## src/rtl/lsu.sv

```systemverilog
// Load/store unit: one data-memory transaction per accepted request over a req/ack bus.
// Loads are lane-aligned and sign/zero-extended; misaligned requests never reach memory.
// Optional BUSY timeout abort is enabled by defining LSU_TIMEOUT_EN.
module lsu #(
    parameter int unsigned XLEN           = 32,
    parameter int unsigned TIMEOUT_CYCLES = 255
) (
    input  logic              clk_i,
    input  logic              rst_i,
    input  logic              req_valid_i,
    output logic              req_ready_o,
    input  logic              inst_lb_i,
    input  logic              inst_lh_i,
    input  logic              inst_lw_i,
    input  logic              inst_lbu_i,
    input  logic              inst_lhu_i,
    input  logic              inst_sb_i,
    input  logic              inst_sh_i,
    input  logic              inst_sw_i,
    input  logic [XLEN-1:0]   addr_i,
    input  logic [XLEN-1:0]   rs2_rd_data_i,
    output logic              dmem_req_o,
    output logic              dmem_we_o,
    output logic [XLEN-1:0]   dmem_addr_o,
    output logic [XLEN/8-1:0] dmem_byte_en_o,
    output logic [XLEN-1:0]   dmem_wr_data_o,
    input  logic [XLEN-1:0]   dmem_rd_data_i,
    input  logic              dmem_ack_i,
    output logic              done_o,
    output logic              misaligned_o,
    output logic              bus_err_o,
    output logic              rd_wr_en_o,
    output logic [XLEN-1:0]   rd_wr_data_o
);

    localparam int unsigned BeW = XLEN / 8;

    if (XLEN != 32) begin : g_xlen_check
        $error("lsu: only XLEN=32 is supported");
    end
    if (TIMEOUT_CYCLES == 0) begin : g_timeout_check
        $error("lsu: TIMEOUT_CYCLES must be at least 1");
    end

    typedef enum logic [1:0] {StIdle, StBusy, StDone} state_e;

    state_e            state_q, state_d;
    logic [7:0]        flags;
    logic              accept;
    logic              acc_half;
    logic              acc_word;
    logic              acc_misaligned;
    logic              timeout;

    // Latched request fields
    logic              byte_q, half_q, store_q, unsigned_q;
    logic [XLEN-1:0]   addr_q;
    logic [XLEN-1:0]   wdata_q;
    logic              misaligned_q, bus_err_q, rd_wr_en_q;
    logic [XLEN-1:0]   rd_wr_data_q;

    logic [XLEN-1:0]   shifted;
    logic [XLEN-1:0]   load_data;

    assign flags = {inst_lb_i, inst_lh_i, inst_lw_i, inst_lbu_i, inst_lhu_i,
                    inst_sb_i, inst_sh_i, inst_sw_i};

    assign accept         = (state_q == StIdle) && req_valid_i && $onehot(flags);
    assign acc_half       = inst_lh_i | inst_lhu_i | inst_sh_i;
    assign acc_word       = inst_lw_i | inst_sw_i;
    assign acc_misaligned = (acc_half & addr_i[0]) | (acc_word & (addr_i[1:0] != 2'b00));

`ifdef LSU_TIMEOUT_EN
    localparam int unsigned CntW = ($clog2(TIMEOUT_CYCLES + 1) > 8) ?
                                   $clog2(TIMEOUT_CYCLES + 1) : 8;
    logic [CntW-1:0] cnt_q;

    // Abort on the cycle that would make TIMEOUT_CYCLES BUSY cycles without ack
    assign timeout = (state_q == StBusy) && !dmem_ack_i &&
                     (cnt_q == CntW'(TIMEOUT_CYCLES - 1));

    // Wait counter: cleared on BUSY entry, counts BUSY cycles without ack
    always_ff @(posedge clk_i or posedge rst_i) begin
        if (rst_i) begin
            cnt_q <= '0;
        end else if (accept) begin
            cnt_q <= '0;
        end else if (state_q == StBusy && !dmem_ack_i) begin
            cnt_q <= cnt_q + 1'b1;
        end
    end
`else
    assign timeout = 1'b0;
`endif

    // State register
    always_ff @(posedge clk_i or posedge rst_i) begin
        if (rst_i) begin
            state_q <= StIdle;
        end else begin
            state_q <= state_d;
        end
    end

    // Next-state logic
    always_comb begin
        state_d = state_q;
        case (state_q)
            StIdle: if (accept) state_d = acc_misaligned ? StDone : StBusy;
            StBusy: if (dmem_ack_i || timeout) state_d = StDone;
            StDone: state_d = StIdle;
            default: state_d = StIdle;
        endcase
    end

    // Load lane extraction and sign/zero extension
    always_comb begin
        shifted = dmem_rd_data_i >> {addr_q[1:0], 3'b000};
        if (byte_q) begin
            load_data = {{(XLEN-8){shifted[7] & ~unsigned_q}}, shifted[7:0]};
        end else if (half_q) begin
            load_data = {{(XLEN-16){shifted[15] & ~unsigned_q}}, shifted[15:0]};
        end else begin
            load_data = shifted;
        end
    end

    // Request latching and result/status registers
    always_ff @(posedge clk_i or posedge rst_i) begin
        if (rst_i) begin
            byte_q       <= 1'b0;
            half_q       <= 1'b0;
            store_q      <= 1'b0;
            unsigned_q   <= 1'b0;
            addr_q       <= '0;
            wdata_q      <= '0;
            misaligned_q <= 1'b0;
            bus_err_q    <= 1'b0;
            rd_wr_en_q   <= 1'b0;
            rd_wr_data_q <= '0;
        end else begin
            case (state_q)
                StIdle: begin
                    if (accept) begin
                        byte_q       <= inst_lb_i | inst_lbu_i | inst_sb_i;
                        half_q       <= acc_half;
                        store_q      <= inst_sb_i | inst_sh_i | inst_sw_i;
                        unsigned_q   <= inst_lbu_i | inst_lhu_i;
                        addr_q       <= addr_i;
                        wdata_q      <= rs2_rd_data_i;
                        misaligned_q <= acc_misaligned;
                    end
                end
                StBusy: begin
                    if (dmem_ack_i) begin
                        if (!store_q) begin
                            rd_wr_data_q <= load_data;
                            rd_wr_en_q   <= 1'b1;
                        end
                    end else if (timeout) begin
                        bus_err_q <= 1'b1;
                    end
                end
                StDone: begin
                    misaligned_q <= 1'b0;
                    bus_err_q    <= 1'b0;
                    rd_wr_en_q   <= 1'b0;
                end
                default: ;
            endcase
        end
    end

    // Bus outputs derive from latched fields so they stay stable while the request is held
    always_comb begin
        dmem_req_o  = (state_q == StBusy);
        dmem_we_o   = store_q;
        dmem_addr_o = {addr_q[XLEN-1:2], 2'b00};
        if (byte_q) begin
            dmem_byte_en_o = {{(BeW-1){1'b0}}, 1'b1} << addr_q[1:0];
            dmem_wr_data_o = {(XLEN/8){wdata_q[7:0]}};
        end else if (half_q) begin
            dmem_byte_en_o = {{(BeW-2){1'b0}}, 2'b11} << addr_q[1:0];
            dmem_wr_data_o = {(XLEN/16){wdata_q[15:0]}};
        end else begin
            dmem_byte_en_o = '1;
            dmem_wr_data_o = wdata_q;
        end
    end

    assign req_ready_o  = (state_q == StIdle);
    assign done_o       = (state_q == StDone);
    assign misaligned_o = misaligned_q;
    assign bus_err_o    = bus_err_q;
    assign rd_wr_en_o   = rd_wr_en_q;
    assign rd_wr_data_o = rd_wr_data_q;

endmodule

```

## config.mk

```make
export PLATFORM = ihp-sg13g2
export DESIGN_NAME = lsu
export DESIGN_NICKNAME = d
export VERILOG_FILES = /design/src/rtl/lsu.sv
export SDC_FILE = /design/constraint.sdc
export NUM_CORES = 1
export LEC_CHECK = 0
export ABC_AREA = 1
export BUFFER_PORTS_ARGS = -buffer_cell sg13g2_buf_2
export CAP_MARGIN = 20
export CORE_UTILIZATION = 40
export DETAILED_ROUTE_END_ITERATION = 10
export PLACE_DENSITY = 0.72
export SYNTH_ARGS = -nofsm -noshare
export SYNTH_HDL_FRONTEND = slang
export SYNTH_SLANG_ARGS = --single-unit
```

## constraint.sdc

```tcl
create_clock -name clk_i -period 5.7 [get_ports clk_i]
set_clock_uncertainty 0.05 [all_clocks]
set_input_delay 0.57 -clock clk_i [delete_from_list [all_inputs] [get_ports clk_i]]
set_output_delay 0.57 -clock clk_i [all_outputs]
set_load 0.01 [all_outputs]
```

==> results.json, run 1 <==
{
  "start_kind": "primary input",
  "viasPerCell": 5.48,
  "rsz0062_at_grt": "no",
  "worst-path-stages": 10,
  "drive_above_1_share": 0.298,
  "hpwlAfterDp_um": 20000,
  "fillers": 1442,
  "max-cap-violations": 0,
  "fin_crit_sh": 0.357,
  "grt_pass1_wl_um": 36000,
  "synth.area.top_cells": "dfrbpq_1 (50%), nand2_1 (13%), nand3_1 (7.5%)",
  "cts_made_buffers": 17,
  "portBuffers": 211,
  "fmax_mhz": 492,
  "wl_metal3_um": 11500,
  "core_area_mm2": 0.0246,
  "netlist_area_mm2": 0.0102,
  "cts_hold_buf": 0,
  "cpLargestDelayFamily": "simple AND/OR/NAND/NOR gates",
  "min_path_cells": 2,
  "power.total_w": 0.00279,
  "drc": 0,
  "drt_iter0_markers": 210,
  "cpMaxStageDelayCell": "nand4_1",
  "r2r.worst_path.cells": 13,
  "max-vdd-ir-drop_mv": 6.20,
  "tns_ns": 0,
  "postCtsSetupBuffers": 0,
  "grt_overflow": 0,
  "die_h_um": 195,
  "gp_congestion": 0.593,
  "metal4_length_um": 314,
  "antenna_found_initial": 0,
  "violations": "max-fanout violations",
  "cts_sinks": 104,
  "cts.repair.resized": 0,
  "synth.avg_cell_area_um2": 15.0,
  "clkTransAtPathRegs_ns": 0.03,
  "seq_area_frac_synth": 0.501,
  "cp.required_ns": 5.83,
  "p_leak_nw": 831,
  "hp-class": "flip-flop to flip-flop",
  "synth_area_leader_cell": "dfrbpq_1",
  "cpPeakStageDelay_ns": 0.29,
  "cts_tree": "done",
  "critPathCaptureType": "flip-flop",
  "slew_headroom": 0.865,
  "drt_pass1_iterations": 4,
  "path_cells": "buf_2 -> nor2_1 -> xnor2_1 -> nand4_1 -> nand3_1 -> buf_1 -> buf_1 -> buf_1 -> nand2_1 -> nand2_1",
  "cts_root_buf": "buf_8",
  "clk_latency_ns": 0.30,
  "area.sequential_mm2": 0.00509,
  "gr-usage-all-layers": 0.0830,
  "status": "finished with violations",
  "yosysMostFrequentCell": "nand2_1",
  "netlist.area_leader.share": 0.501,
  "rows": 41,
  "setup_viol": 0,
  "nets": 1009,
  "synthToLayoutAreaGrowth_pct": 23.6,
  "path_common_cell": "buf_1",
  "wirelength_um": 23700,
  "synthCells": 679,
  "n_antenna_cell": 0,
  "slew_violations": 0,
  "multi_input_area_mm2": 0.00390,
  "h-tree-depth": 4,
  "arrival_ns": 2.16,
  "synth_cell_type_count": 27,
  "grt_pass1_vias": 5239,
  "final-hold-violation-count": 0,
  "worst_slew_pin_slew_ns": 0.339,
  "fp.dieW_um": 195,
  "taps": 0,
  "synthTopCellsByCount": "nand2_1 (182), dfrbpq_1 (104), nand3_1 (84), inv_1 (56), buf_1 (55)",
  "ant_nets": 0,
  "ys.warnings.count": 1,
  "dieArea_mm2": 0.0378,
  "drt-metal2-wl_um": 11900,
  "worst-setup-path-type": "primary input to flip-flop",
  "worst-path-buf-inv": 4,
  "drv_fanout": 1,
  "grt_max_degree": 17,
  "routed-via-count": 4972,
  "crit_fanout": 8,
  "synthFlopType": "dfrbpq_1",
  "wl_per_cell_um": 26.1,
  "power.density_mw_per_mm2": 222,
  "layout_min_cycle_time_ns": 2.03,
  "synth-seq-cells": 104,
  "start_util": 0.413,
  "clk_path_buf_depth": 2,
  "ioPinCount": 215
}
routing by layer:
| layer | track usage | vias up | part of all wire |
|---|---|---|---|
| Metal5 | 0 | - | 0 |
| Metal4 | 0 | 0 | 0.013 |
| Metal3 | 0.147 | 57 | 0.48 |
| Metal2 | 0.189 | 2202 | 0.50 |
| Metal1 | - | 2713 | - |
final timing paths:
check	startpoint	slack, ns	to
hold / removal	addr_q[16]	0.24	addr_q[16]
hold reg to reg	addr_q[16]	0.24	addr_q[16]
setup reg to reg	state_q[0]	3.86	wdata_q[22]
min in group asynchronous	rst_i	0.55	rd_wr_data_o[0]
max in group asynchronous	rst_i	4.08	wdata_q[10]
setup / recovery	inst_sw_i	3.67	wdata_q[22]
through the flow:
step                hold WS (ns)  setup slack (ns)  instances  area (um2)   util
finish                     0.235              3.67        907       12600  0.511
global route               0.246              3.50        907       12600  0.511
CTS                        0.238              3.69        907       12600  0.511
detailed placement         0.229              3.38        882       11800  0.478
global placement           0.225              3.48        882       11800  0.478
floorplan                  0.212              3.08        681       10200      -
report_power, final:
part	switching, W	total, W	internal, W
logic	0.000405	0.000734	0.000329
registers	0.000110	0.00143	0.00132
clock network	0.000208	0.000633	0.000424
sequential cells by signal, indices dropped and copies added (netlist names):
| register | count |
|---|---|
| byte_q | 1 |
| rd_wr_data_o | 32 |
| wdata_q | 32 |
| misaligned_o | 1 |
| addr_q | 32 |
| unsigned_q | 1 |
| rd_wr_en_o | 1 |
| state_q | 2 |
| dmem_we_o | 1 |
| half_q | 1 |
cells by family (layout without fill, tap and decap cells):
| group | after synthesis | count (layout) | share of synthesized area |
|---|---|---|---|
| xor+xnor | 1 | 1 | 0.00143 |
| compound gates | 91 | 91 | 0.0903 |
| simple gates | 326 | 326 | 0.265 |
| buf+inv | 141 | 367 | 0.115 |
| flops | 104 | 104 | 0.501 |
| other cells | 1 | 3 | 0.000713 |
| mux | 15 | 15 | 0.0267 |
layout by cell type, fill, tap and decap left out, types with 5 or more instances in the layout:
master / netlist / routed
nand2_1: 182 / 182
mux2_1: 15 / 15
a21oi_1: 32 / 32
inv_1: 56 / 64
nor2_1: 9 / 9
buf_1: 55 / 73
nand2_2: 33 / 33
buf_16: 3 / 16
nor2_2: 5 / 5
dfrbpq_1: 104 / 104
o21ai_1: 18 / 18
a22oi_1: 35 / 35
nand3_1: 84 / 84
buf_2: 8 / 211
area by class of cell:
type,count,area share
Sequential cell,104,0.405
Clock inverter,8,0.00346
Clock buffer,17,0.0596
Multi-Input combinational cell,433,0.310
Timing Repair Buffer,284,0.194
Tie cell,3,0.00173
Inverter,58,0.0254
worst register-to-register path: stages (launching register included):
cell	delay, ns
dfrbpq_1	0.19
nor2_2	0.09
nand2_1	0.06
inv_1	0.05
nand2b_1	0.05
nor2_1	0.05
nor2b_2	0.11
nand2_2	0.05
a21oi_1	0.22
buf_1	0.23
buf_1	0.18
buf_1	0.19
nand3_1	0.12
nand2_1	0.06
Note: power is estimated with default switching activity, not from simulation.
==> inputs of run 2 (changes only) <==
clock period = 1.92 ns   (was 5.7 ns; I/O delays follow)
==> run 2 against run 1 <==
  * The flow still finishes with violations (max-fanout violations)
  * First-iteration DRC count is 29% higher
  * Combinational power grew to 3.1 times the previous value
  * Clock power grew to 3.0 times the previous value
  * Sequential share of layout area is 2.9 points lower
  * Critical path type is now flip-flop to output port
  * Largest cell class unchanged
==> results.json, run 2 (synthesized netlist as in run 1, its figures left out) <==
{
  "drt_iter0_markers": 271,
  "fp.dieW_um": 195,
  "grt_pass1_vias": 5534,
  "routed-via-count": 5367,
  "nets": 1072,
  "whs_endpoint": "addr_q[27]",
  "wirelength_um": 25800,
  "viasPerCell": 5.53,
  "cts_made_buffers": 17,
  "r2r-end": "wdata_q[10]",
  "final-hold-violation-count": 0,
  "worst-path-stages": 7,
  "cts_root_buf": "buf_8",
  "fmax_mhz": 629,
  "r2r_slack_ns": 0.35,
  "critPathCaptureType": "output port",
  "power.density_mw_per_mm2": 620,
  "timing.rr.start": "state_q[0]",
  "core_area_mm2": 0.0246,
  "start_kind": "flip-flop",
  "drive_above_1_share": 0.288,
  "layout_common_cells": "buf_2 (215), nand2_1 (182), dfrbpq_1 (104)",
  "arrival_ns": 1.35,
  "dieArea_mm2": 0.0378,
  "cpMaxStageDelayCell": "dfrbpq_1",
  "mostFrequentLayoutCell": "buf_2",
  "crit_fanout": 7,
  "ioPinCount": 215,
  "placed_cell_area_mm2": 0.0119,
  "drv_fanout": 1,
  "slew_violations": 0,
  "layout_min_cycle_time_ns": 1.59,
  "portBuffers": 211,
  "r2r.worst_path.cells": 13,
  "worst-path-buf-inv": 4,
  "gp_congestion": 0.579,
  "slew_headroom": 0.868,
  "wl_metal3_um": 12100,
  "tns_ns": 0,
  "setup_viol": 0,
  "drt_pass1_iterations": 4,
  "metal4_length_um": 716,
  "multi_input_area_mm2": 0.00390,
  "worst-setup-path-type": "flip-flop to output port",
  "postLayoutCellArea_mm2": 0.0135,
  "cts.repair.resized": 0,
  "hpwlAfterDp_um": 20500,
  "rows": 41,
  "grt_overflow": 0,
  "min_path_cells": 3,
  "cts_sinks": 104,
  "clkTransAtPathRegs_ns": 0.03,
  "cpLargestDelayFamily": "buffers and inverters",
  "cp.required_ns": 1.68,
  "worst_slew_pin_slew_ns": 0.330,
  "status": "finished with violations",
  "wl_per_cell_um": 26.6,
  "synthToLayoutAreaGrowth_pct": 33.1,
  "rsz0062_at_grt": "no",
  "cpPeakStageDelay_ns": 0.24,
  "clk_latency_ns": 0.30,
  "drc": 0,
  "cts_tree": "done",
  "drt-metal2-wl_um": 13000,
  "max-cap-violations": 0,
  "start_util": 0.413,
  "fillers": 1363,
  "hp-start": "addr_i[27]",
  "die_h_um": 195,
  "clk_path_buf_depth": 2,
  "antenna_found_initial": 0,
  "grt_max_degree": 17,
  "gr-usage-all-layers": 0.0880,
  "max-vdd-ir-drop_mv": 9.06,
  "grt_pass1_wl_um": 38200,
  "taps": 0,
  "h-tree-depth": 4,
  "fin_crit_sh": 0.828,
  "ant_nets": 0,
  "path_cells": "buf_1 -> buf_1 -> buf_1 -> a21oi_1 -> o21ai_1 -> nand2_1 -> buf_2",
  "hp-class": "primary input to flip-flop",
  "path_common_cell": "buf_1",
  "violations": "max-fanout violations",
  "area.sequential_mm2": 0.00509,
  "p_leak_nw": 795,
  "n_antenna_cell": 0
}
-- run 2: power by group --
part	switching (W)	internal, W	total [W]
logic	0.00124	0.00104	0.00228
registers	0.000320	0.00391	0.00423
clock network	0.000624	0.00126	0.00188
-- run 2: final cells by class --
| type | instances | area share |
|---|---|---|
| flip-flops and latches | 104 | 0.376 |
| clock buffers | 17 | 0.0553 |
| inverters | 58 | 0.0237 |
| tie cells | 3 | 0.00161 |
| repair buffers | 347 | 0.252 |
| multi-input cells | 433 | 0.288 |
| clock inverters | 8 | 0.00322 |
-- run 2: per-layer routing --
metal / part of all wire / global-route usage / vias to the layer above
Metal2: 0.50 / 0.207 / 2419
Metal1: - / - / 2836
Metal3: 0.47 / 0.150 / 112
Metal5: 0 / 0 / -
Metal4: 0.028 / 0 / 0
-- run 2: worst max path at each step --
stage / startpoint / end / slack [ns]
6_report: byte_q / dmem_wr_data_o[28] / 0.33
2_1_floorplan: rst_i / addr_q[0] / 0.56
3_5_place_dp: inst_lh_i / wdata_q[10] / 0.28
4_1_cts: byte_q / dmem_wr_data_o[28] / 0.30
5_1_grt: state_q[0] / addr_q[16] / 0.17
3_3_place_gp: inst_lh_i / wdata_q[3] / 0.35
-- run 2: worst min-delay path, delay by kind of cell --
kind	cells	cell delay, ns
simple gates	2	0.08
buf+inv	1	0.06
-- run 2: stage by stage --
step	total power [W]	cells	util	hold WS (ns)	worst slack (ns)
2_1_floorplan	0.00547	681	-	0.212	0.560
3_3_place_gp	0.00645	895	0.485	0.226	0.347
3_5_place_dp	0.00649	895	0.485	0.230	0.284
4_1_cts	0.00843	949	0.536	0.00341	0.296
5_1_grt	0.00883	970	0.550	0.00210	0.172
6_report	0.00839	970	0.550	0.0228	0.331
-- run 2: timing repair --
action	4_1_cts	5_1_grt
hold buffers	29	21
endpoints found under the hold margin	29	21
setup buffers	0	0
==> inputs of run 3 (changes only) <==
PLACE_DENSITY = 0.75   (was 0.72)
clock period = 1.3 ns   (was 1.92 ns; I/O delays follow)
==> run 3 against run 2 <==
  * Critical path type is now flip-flop to flip-flop
  * Core utilization increased by 6.2 points
  * Largest cell class unchanged
  * Count of clock-buffer cells in the layout is the same
  * Final cell count is 6.1% higher
  * The flow finishes with violations (max-fanout violations, negative setup slack)
==> results.json, run 3 (synthesized netlist as in run 1, its figures left out) <==
{
  "cts_tree": "done",
  "routed-via-count": 5667,
  "drt-metal2-wl_um": 14700,
  "fmax_mhz": 744,
  "cp.required_ns": 1.43,
  "metal4_length_um": 1110,
  "power_switching_share": 0.264,
  "core_area_mm2": 0.0246,
  "arrival_ns": 1.47,
  "seq_power_share": 0.489,
  "cts_root_buf": "buf_8",
  "fin_crit_sh": 1.03,
  "portBuffers": 211,
  "grt.metal4_usage": 0.00394,
  "ioPinCount": 215,
  "slew_violations": 0,
  "mostFrequentLayoutCell": "buf_2",
  "synthToLayoutAreaGrowth_pct": 48.2,
  "worst-setup-path-type": "flip-flop to flip-flop",
  "critPathCaptureType": "flip-flop",
  "switchingPower_w": 0.00341,
  "grt_pass1_vias": 5765,
  "nets": 1131,
  "status": "finished with violations",
  "gp_congestion": 0.586,
  "dpl_worst_slack_ns": -0.152,
  "fp.dieW_um": 195,
  "drt_iter0_markers": 284,
  "p_int_w": 0.00949,
  "p_comb_frac": 0.296,
  "clk_path_buf_depth": 2,
  "cts_made_buffers": 17,
  "grt_pass1_wl_um": 41100,
  "rows": 41,
  "clkTransAtPathRegs_ns": 0.03,
  "drive_above_1_share": 0.385,
  "cpMaxStageDelayCell": "dfrbpq_2",
  "metal2_usage": 0.240,
  "max-vdd-ir-drop_mv": 14.6,
  "top_usage_layer": "Metal2",
  "grt_max_degree": 17,
  "dp_cells": 918,
  "drt_pass1_iterations": 4,
  "power.total_w": 0.0129,
  "p_leak_nw": 738,
  "wl_per_cell_um": 27.1,
  "grt_overflow": 0,
  "violations": "max-fanout violations, negative setup slack",
  "dieArea_mm2": 0.0378,
  "worst-path-buf-inv": 4,
  "fin_cells": 1029,
  "n_antenna_cell": 0,
  "clk_latency_ns": 0.30,
  "metal3_usage": 0.149,
  "rsz0062_at_grt": "yes",
  "wl_metal3_um": 12000,
  "crit_fanout": 8,
  "taps": 0,
  "p_clk_frac": 0.216,
  "ant_nets": 0,
  "setup_viol": 23,
  "power.density_mw_per_mm2": 855,
  "gr-usage-all-layers": 0.0956,
  "viasPerCell": 5.51,
  "hp-class": "primary input to flip-flop",
  "wirelength_um": 27800,
  "cpPeakStageDelay_ns": 0.19,
  "start_kind": "flip-flop",
  "cts_sinks": 104,
  "antenna_found_initial": 0,
  "worst_slew_pin_slew_ns": 0.292,
  "drv_fanout": 1,
  "layout_min_cycle_time_ns": 1.34,
  "slew_headroom": 0.884,
  "setup_ws_ns": -0.0441,
  "die_h_um": 195,
  "start_util": 0.413,
  "final-hold-violation-count": 0,
  "path_cells": "nor2_2 -> nand2_1 -> inv_1 -> nand2b_1 -> nor2_1 -> nor2b_2 -> nand2_2 -> a21oi_2 -> buf_8 -> buf_16 -> buf_16 -> nand3_1 -> nand2_1",
  "whs_ns": 0.0198,
  "hpwlAfterDp_um": 20900,
  "h-tree-depth": 4,
  "drc": 0,
  "cpLargestDelayFamily": "simple AND/OR/NAND/NOR gates",
  "max-cap-violations": 0,
  "layout_common_cells": "buf_2 (231), nand2_1 (122), dfrbpq_1 (100)"
}
-- run 3: changes by cell type in the layout (fill, tap and decap cells not counted), sizes merged --
cell         change
dlygate4sd3     +19
buf             +40
-- run 3: worst register-to-register path: cells and delay by family (launching register included) --
kind / cells / stage delay, ns
AND/OR/NAND/NOR: 8 / 0.56
AO/OA/AOI/OAI: 1 / 0.12
flip-flops: 1 / 0.19
buffers and inverters: 4 / 0.32
-- run 3: layout make-up --
class | count | area [um2]
clock inverter | 8 | 43.5
timing repair buffer | 406 | 4700
fill | 1252 | 9550
inverter | 58 | 323
tie | 3 | 21.8
clock buffer | 17 | 749
multi-input combinational | 433 | 4140
sequential | 104 | 5100
-- run 3: what timing repair did --
action | 4_1_cts | 5_1_grt
hold buffers | 69 | 0
pin swaps | 1 | 13
setup buffers | 3 | 15
gates resized for setup | 28 | 99
setup endpoints to repair | 94 | 118
endpoints found under the hold margin | 70 | 0
-- run 3: final timing paths --
kind,start,end,depth (start not counted),slack [ns]
worst min-delay path,dmem_rd_data_i[29],rd_wr_data_o[29],3,0.02
max in group asynchronous,rst_i,wdata_q[28],4,0.70
worst max register to register,state_q[0],addr_q[18],13,-0.04
worst max-delay path,state_q[0],addr_q[18],13,-0.04
worst min register to register,wdata_q[13],wdata_q[13],2,0.24
min in group asynchronous,rst_i,state_q[0],3,0.17
-- run 3: power groups by stage --
stage               sequential, W  clock (W)  combinational [W]
finish                    0.00630    0.00278            0.00381
floorplan                 0.00619          0            0.00189
global route              0.00640    0.00296            0.00417
CTS                       0.00627    0.00285            0.00355
global placement          0.00627          0            0.00329
detailed placement        0.00629          0            0.00336
-- run 3: per-stage QoR --
stage               TNS (ns)  area [um2]  utilization
finish                -0.331       15100        0.612
global route           -8.54       15100        0.612
CTS                        0       14400        0.584
detailed placement     -7.54       12300        0.499
global placement       -1.80       12300        0.499
floorplan                  0       10200            -
-- run 3: metal layers --
layer,up-vias,share of wire
Metal1,2955,-
Metal2,2549,0.53
Metal3,161,0.43
Metal4,2,0.040
Metal5,-,0.00068
